--- config.mk ---
export PLATFORM = asap7
export DESIGN_NAME = obj_scheduler
export DESIGN_NICKNAME = d
export VERILOG_FILES = /design/src/rtl/obj_scheduler.sv
export SDC_FILE = /design/constraint.sdc
export NUM_CORES = 1
export LEC_CHECK = 0
export ABC_AREA = 1
export BUFFER_PORTS_ARGS = -buffer_cell BUFx2_ASAP7_75t_R
export CAP_MARGIN = 15
export CORE_MARGIN = 1
export CORE_UTILIZATION = 40
export CORNER = BC
export CTS_BUF_LIST = BUFx8_ASAP7_75t_R
export DETAILED_ROUTE_END_ITERATION = 16
export MAX_ROUTING_LAYER = M5
export SYNTH_ARGS = -nofsm -noshare
export SYNTH_HDL_FRONTEND = slang
export SYNTH_SLANG_ARGS = --single-unit
export TNS_END_PERCENT = 1
--- constraint.sdc ---
# times in ps, capacitances in fF
create_clock -name vclock -period 642 [get_ports vclock]
set_input_delay 128.4 -clock vclock [delete_from_list [all_inputs] [get_ports vclock]]
set_output_delay 128.4 -clock vclock [all_outputs]
set_load 1 [all_outputs]
--- src/rtl/obj_scheduler.sv ---
// Purpose : five-slot collectable-object manager; spawns/frees slots and scrolls/animates/retires objects once per frame.
// Latency : request ack one cycle after sampling in IDLE; frame update visible 7 cycles after the vsync fall (5 UPDATE + COMMIT).
// Backpres: requests are level-held until acked; spawn is held off while full, frame work pre-empts requests.
//
// Ports:
//   vclock, reset_n            pixel clock, async active-low reset
//   vsync                      active-low vertical sync (falling edge = frame tick)
//   speed                      pixels scrolled left per frame
//   spawn_req/type/vpos/ack    spawn handshake (ack is a one-cycle pulse)
//   collect_req/slot/ack       slot-free handshake (ack is a one-cycle pulse)
//   p_obj1..p_obj5             committed words {frame[3], id[2], x[11], y[10]}, zero = empty
//   full                       all five working slots are occupied

module obj_scheduler #(
    parameter int unsigned SPAWN_X  = 1009,
    parameter int unsigned MAX_Y    = 752,
    parameter int unsigned ANIM_DIV = 4
) (
    input  logic        vclock,
    input  logic        reset_n,
    input  logic        vsync,
    input  logic [3:0]  speed,
    input  logic        spawn_req,
    input  logic [1:0]  spawn_type,
    input  logic [9:0]  spawn_vpos,
    output logic        spawn_ack,
    input  logic        collect_req,
    input  logic [2:0]  collect_slot,
    output logic        collect_ack,
    output logic [25:0] p_obj1,
    output logic [25:0] p_obj2,
    output logic [25:0] p_obj3,
    output logic [25:0] p_obj4,
    output logic [25:0] p_obj5,
    output logic        full
);

    localparam logic [10:0] SPAWN_X_W = 11'(SPAWN_X);
    localparam logic [9:0]  MAX_Y_W   = 10'(MAX_Y);
    localparam logic [3:0]  DIV_LAST  = 4'(ANIM_DIV - 1);

    typedef enum logic [1:0] {
        ST_IDLE   = 2'd0,
        ST_UPDATE = 2'd1,
        ST_COMMIT = 2'd2
    } state_t;

    state_t      state_q;
    logic [2:0]  idx_q;
    logic        tick_pend_q;
    logic        vsync_d_q;
    logic [3:0]  div_q;
    logic        anim_q;
    logic        spawn_ack_q;
    logic        collect_ack_q;
    logic        full_q;
    logic [25:0] w_q [5];
    logic [25:0] p_q [5];

    logic [25:0] w_d [5];
    logic        full_d;
    logic        tick;
    logic        tick_any;
    logic [4:0]  live;
    logic [2:0]  first_empty;
    logic [9:0]  spawn_y;
    logic [25:0] spawn_word;
    logic        do_collect;
    logic        do_spawn;

    // Frame tick on the vsync falling edge; a pending tick counts as present.
    assign tick     = vsync_d_q & ~vsync;
    assign tick_any = tick | tick_pend_q;

    assign spawn_y    = (spawn_vpos > MAX_Y_W) ? MAX_Y_W : spawn_vpos;
    assign spawn_word = {3'd0, spawn_type, SPAWN_X_W, spawn_y};

    // Frame work always wins; otherwise one request per cycle, collect first.
    // The ack register blocks re-acceptance of the still-held request.
    assign do_collect = (state_q == ST_IDLE) && !tick_any && collect_req && !collect_ack_q;
    assign do_spawn   = (state_q == ST_IDLE) && !tick_any && !do_collect &&
                        spawn_req && !spawn_ack_q && !full_q;

    always_comb begin
        live = '0;
        for (int i = 0; i < 5; i++) begin
            live[i] = |w_q[i];
        end
    end

    // Lowest-index empty slot; 7 when none (spawn is gated by full anyway).
    always_comb begin
        first_empty = 3'd7;
        for (int i = 4; i >= 0; i--) begin
            if (!live[i]) begin
                first_empty = 3'(i);
            end
        end
    end

    // Next working array: per-slot frame update, collect clear, spawn write.
    always_comb begin
        full_d = 1'b1;
        for (int i = 0; i < 5; i++) begin
            w_d[i] = w_q[i];
            if ((state_q == ST_UPDATE) && (idx_q == 3'(i)) && live[i]) begin
                if (w_q[i][20:10] < {7'd0, speed}) begin
                    // Would scroll past the left edge: retire.
                    w_d[i] = '0;
                end else begin
                    w_d[i][20:10] = w_q[i][20:10] - {7'd0, speed};
                    if (anim_q) begin
                        w_d[i][25:23] = w_q[i][25:23] + 3'd1;
                    end
                end
            end
            if (do_collect && (collect_slot == 3'(i))) begin
                w_d[i] = '0;
            end
            if (do_spawn && (first_empty == 3'(i))) begin
                w_d[i] = spawn_word;
            end
            full_d = full_d & (|w_d[i]);
        end
    end

    always_ff @(posedge vclock or negedge reset_n) begin
        if (!reset_n) begin
            state_q       <= ST_IDLE;
            idx_q         <= 3'd0;
            tick_pend_q   <= 1'b0;
            vsync_d_q     <= 1'b1;
            div_q         <= 4'd0;
            anim_q        <= 1'b0;
            spawn_ack_q   <= 1'b0;
            collect_ack_q <= 1'b0;
            full_q        <= 1'b0;
            for (int i = 0; i < 5; i++) begin
                w_q[i] <= '0;
                p_q[i] <= '0;
            end
        end else begin
            vsync_d_q     <= vsync;
            spawn_ack_q   <= do_spawn;
            collect_ack_q <= do_collect;
            full_q        <= full_d;
            for (int i = 0; i < 5; i++) begin
                w_q[i] <= w_d[i];
            end

            case (state_q)
                ST_IDLE: begin
                    if (tick_any) begin
                        state_q     <= ST_UPDATE;
                        idx_q       <= 3'd0;
                        tick_pend_q <= 1'b0;
                        // Divider advances once per serviced frame; the
                        // wrapping frame carries the animation step.
                        if (div_q >= DIV_LAST) begin
                            div_q  <= 4'd0;
                            anim_q <= 1'b1;
                        end else begin
                            div_q  <= div_q + 4'd1;
                            anim_q <= 1'b0;
                        end
                    end
                end
                ST_UPDATE: begin
                    if (tick) begin
                        tick_pend_q <= 1'b1;
                    end
                    if (idx_q == 3'd4) begin
                        state_q <= ST_COMMIT;
                    end else begin
                        idx_q <= idx_q + 3'd1;
                    end
                end
                ST_COMMIT: begin
                    if (tick) begin
                        tick_pend_q <= 1'b1;
                    end
                    for (int i = 0; i < 5; i++) begin
                        p_q[i] <= w_q[i];
                    end
                    state_q <= ST_IDLE;
                end
                default: begin
                    state_q <= ST_IDLE;
                end
            endcase
        end
    end

    assign spawn_ack   = spawn_ack_q;
    assign collect_ack = collect_ack_q;
    assign full        = full_q;
    assign p_obj1      = p_q[0];
    assign p_obj2      = p_q[1];
    assign p_obj3      = p_q[2];
    assign p_obj4      = p_q[3];
    assign p_obj5      = p_q[4];

endmodule

==> flow_summary_export.csv <==
group,metric,value,unit
status,run_status,"finished, final reports clean",
global_routing,grt.m2_usage,24.2,%
routing,drt_iter0_markers,339,
global_routing,grt_usage,12.8,%
power,power.density,12000,mW/mm2
clocking,cts_sinks,273,
yosys,ys_seq_elements,273,
sta,worstMarginPinSlew,307,ps
floorplanning,dieHeight,26.1,um
power,worst_ir_drop_vdd,0.00250,V
floorplanning,die_w,26.1,um
placed_design,port_buffers,156,
floorplanning,rows,89,
finish,design_area,267,um2
sta,slew_headroom,4.12,%
global_routing,grt-busiest-layer,"M2",
clocking,cts_buffers,35,
clocking,clkLatencyLatePin,64,ps
worst_setup_path,cp-start-kind,"primary input",
finish,antenna_cells,0,
routing,vias,15900,
global_routing,m4_usage,2.86,%
routing,postRouteAntennaNets,0,
sta,setup_violations,0,
placed_design,place_area,258,um2
worst_setup_path,worst-setup-path-type,"primary input to register",
worst_setup_path,cp.required,690,ps
global_routing,overflow,0,
placed_design,dpl.hpwl,4.18,mm
routing,detail_route.first_pass.iterations,4,
yosys,syn_area,233,um2
routing,wl_m4,479,um
finish,drive_gt1_share,16.1,%
clocking,cts.htree.levels,2,
global_routing,grt_start_max_net_pins,126,
clocking,ctsRootBufferMaster,"BUFx8",
sta,fin_crit_sh,69.1,%
clocking,cts_tree,"done",
routing,wirelength,5.54,mm
sta,rsz0062_at_grt,"no",
worst_setup_path,cp_max_fo,12,
finish,multi_input_area,111,um2
worst_hold_path,hp-class,"register to register",
finish,fin_nets,2184,
sta,skew,4.64,ps
worst_setup_path,worst_setup_path_end_kind,"register",
routing,wl_m3,2.65,mm
clocking,postCtsSetupBuffers,0,
sta,drv_slew,0,
placed_design,gp_congestion,0.650,
floorplanning,ios,157,
finish,fillerInstances,3034,
routing,drcViolationCount,0,
floorplanning,core-area,579,um2
clocking,hold_buffers,0,
sta,fmax,2250,MHz
routing,detail_route.wl_per_cell,2.36,um
sta,hold_slack,47.0,ps
worst_setup_path,critPathArrivalTime,491,ps
yosys,ys_seq_area_share,44.4,%
global_routing,grtUsagem3,19.3,%
global_routing,grt_pass1_wl,8.29,mm
clocking,post_cts_resized,0,
job,cap_violations,0,
sta,finalHoldViolCount,0,
sta,tns,0,ps
floorplanning,dieArea,683,um2
power,total_power,3.21,mW
power,power.leakage,128,nW
yosys,synth_top_cell_area_share,44.4,%
yosys,synth_cell_types,38,
yosys,yosys_warnings,1,
yosys,yosys.area.top_type,"DFFASRHQNx1",
yosys,syn_inst,1736,
routing,wl_m2,2.28,mm
routing,vias_per_cell,6.76,
yosys,synth.avg_cell_area,0.134,um2
clocking,clockBufferDepth,3,
finish,seq_area,103,um2
sta,fin_crit,444,ps
floorplanning,start_util,40.3,%
global_routing,grt_pass1_vias,14500,
yosys,synth.area.top_cells,"DFFASRHQNx1 44%, NOR2x1 11%, NAND2x1 8.2%",
clocking,path_clk_slew,12,ps
finish,area_growth,14.5,%
## registers in the layout (all words and copies together), names as in the netlist
| name | flops |
|---|---|
| w_q | 130 |
| p_obj1 | 26 |
| p_obj2 | 26 |
| p_obj3 | 26 |
| p_obj4 | 26 |
| p_obj5 | 26 |
| idx_q | 3 |
| div_q | 2 |
| state_q | 2 |
| anim_q | 1 |
| collect_ack | 1 |
| full | 1 |
| spawn_ack | 1 |
| tick_pend_q | 1 |
| vsync_d_q | 1 |
## cell usage in the layout, fill, tap and decap left out, types with 3 or more instances in the layout
| master | instances |
|---|---|
| OR2x2 | 8 |
| DFFASRHQNx1 | 273 |
| AND2x2 | 37 |
| INVx1 | 318 |
| BUFx8 | 44 |
| BUFx6f | 5 |
| OA21x2 | 16 |
| AOI21x1 | 62 |
| NAND2x2 | 16 |
| BUFx2 | 155 |
| OAI22x1 | 25 |
| BUFx3 | 3 |
| FAx1 | 9 |
| AO21x1 | 161 |
| AND3x1 | 27 |
| NOR2x1 | 304 |
| XOR2x2 | 21 |
| AND4x1 | 15 |
| NOR3x1 | 12 |
| OAI21x1 | 66 |
| INVx2 | 7 |
| NAND2x1 | 218 |
| OR4x1 | 5 |
| TIEHIx1 | 273 |
| NOR2x2 | 8 |
| NAND3x1 | 46 |
| XNOR2x2 | 18 |
## through the flow
step,util (%),setup WS (ps),std cells
finish,46.1,198,2349
global route,46.1,189,2349
CTS,46.0,207,2348
detailed placement,44.5,142,2291
global placement,44.5,145,2291
floorplan,-,215,2008
## cell type report
type | count | share of cell area [%]
Tap cell | 178 | 1.95
Tie cell | 273 | 4.48
Timing Repair Buffer | 165 | 4.77
Multi-Input combinational cell | 1086 | 41.5
Sequential cell | 273 | 38.8
Clock buffer | 44 | 2.89
Inverter | 317 | 5.28
Clock inverter | 13 | 0.350
## metal layers
metal / vias to the layer above / part of all wire (%)
M3: 813 / 48
M4: 133 / 8.6
M2: 9045 / 41
M6: 0 / 0
M1: 5891 / -
M7: - / 0
M5: 0 / 2.3
## worst max-delay path, stage by stage
cell and delay [ps]:
BUFx2 17, INVx1 37, FAx1 25, INVx1 20, OAI21x1 9, OAI21x1 18
NOR2x1 20, NAND3x1 64, NAND2x2 33, INVx1 15, NAND2x1 13, NAND3x1 12
NOR2x1 13, NAND2x1 12, NOR2x1 9, NAND2x1 13, NAND3x1 13, NOR2x2 8
## path summary, 6_finish.rpt
| path | slack (ps) | startpoint | to | cells after the start |
|---|---|---|---|---|
| worst min-delay path | 47 | w_q[0]$_DFF_PN0_ | w_q[0]$_DFF_PN0_ | 1 |
| min in group asynchronous | 75 | reset_n | p_obj1[10]$_DFFE_PN0P_ | 1 |
| worst max register to register | 223 | w_q[17]$_DFF_PN0_ | full$_DFF_PN0_ | 16 |
| worst max-delay path | 198 | speed[1] | full$_DFF_PN0_ | 18 |
| max in group asynchronous | 439 | reset_n | p_obj4[7]$_DFFE_PN0P_ | 2 |
| worst min register to register | 47 | w_q[0]$_DFF_PN0_ | w_q[0]$_DFF_PN0_ | 1 |
## where the power goes
part           total (mW)  switching (mW)  internal [mW]
Clock               0.554           0.240          0.315
Combinational        1.43           0.785          0.641
Sequential           1.23           0.289          0.943
## synthesized netlist by cell type
| cell type | number |
|---|---|
| AND2x2 | 37 |
| AND3x1 | 27 |
| AND4x1 | 15 |
| AO21x1 | 161 |
| AO22x1 | 2 |
| AO32x1 | 1 |
| AOI211x1 | 1 |
| AOI21x1 | 62 |
| AOI22x1 | 1 |
| BUFx2 | 40 |
| BUFx3 | 12 |
| BUFx4 | 1 |
| BUFx4f | 3 |
| BUFx6f | 3 |
| DFFASRHQNx1 | 273 |
| FAx1 | 9 |
| INVx1 | 310 |
| INVx2 | 5 |
| INVx4 | 1 |
| INVx6 | 1 |
| MAJx2 | 2 |
| NAND2x1 | 218 |
| NAND2x2 | 16 |
| NAND3x1 | 46 |
| NOR2x1 | 305 |
| NOR2x2 | 7 |
| NOR3x1 | 12 |
| OA211x2 | 1 |
| OA21x2 | 16 |
| OAI21x1 | 66 |
| OAI22x1 | 25 |
| OR2x2 | 8 |
| OR3x1 | 2 |
| OR4x1 | 5 |
| OR4x2 | 2 |
| TIEHIx1 | 1 |
| XNOR2x2 | 18 |
| XOR2x2 | 21 |
## kinds of logic (layout without fill, tap and decap cells)
group / Yosys count / in the layout / share of synthesized area (%)
simple gates: 700 / 700 / 28.8
buf+inv: 376 / 539 / 8.11
compound gates: 336 / 336 / 15.1
flops: 273 / 273 / 44.4
xor+xnor: 39 / 39 / 2.68
fa+ha+maj: 11 / 11 / 0.901
other cells: 1 / 273 / 0.0188
(Power assumes the default switching activity.)
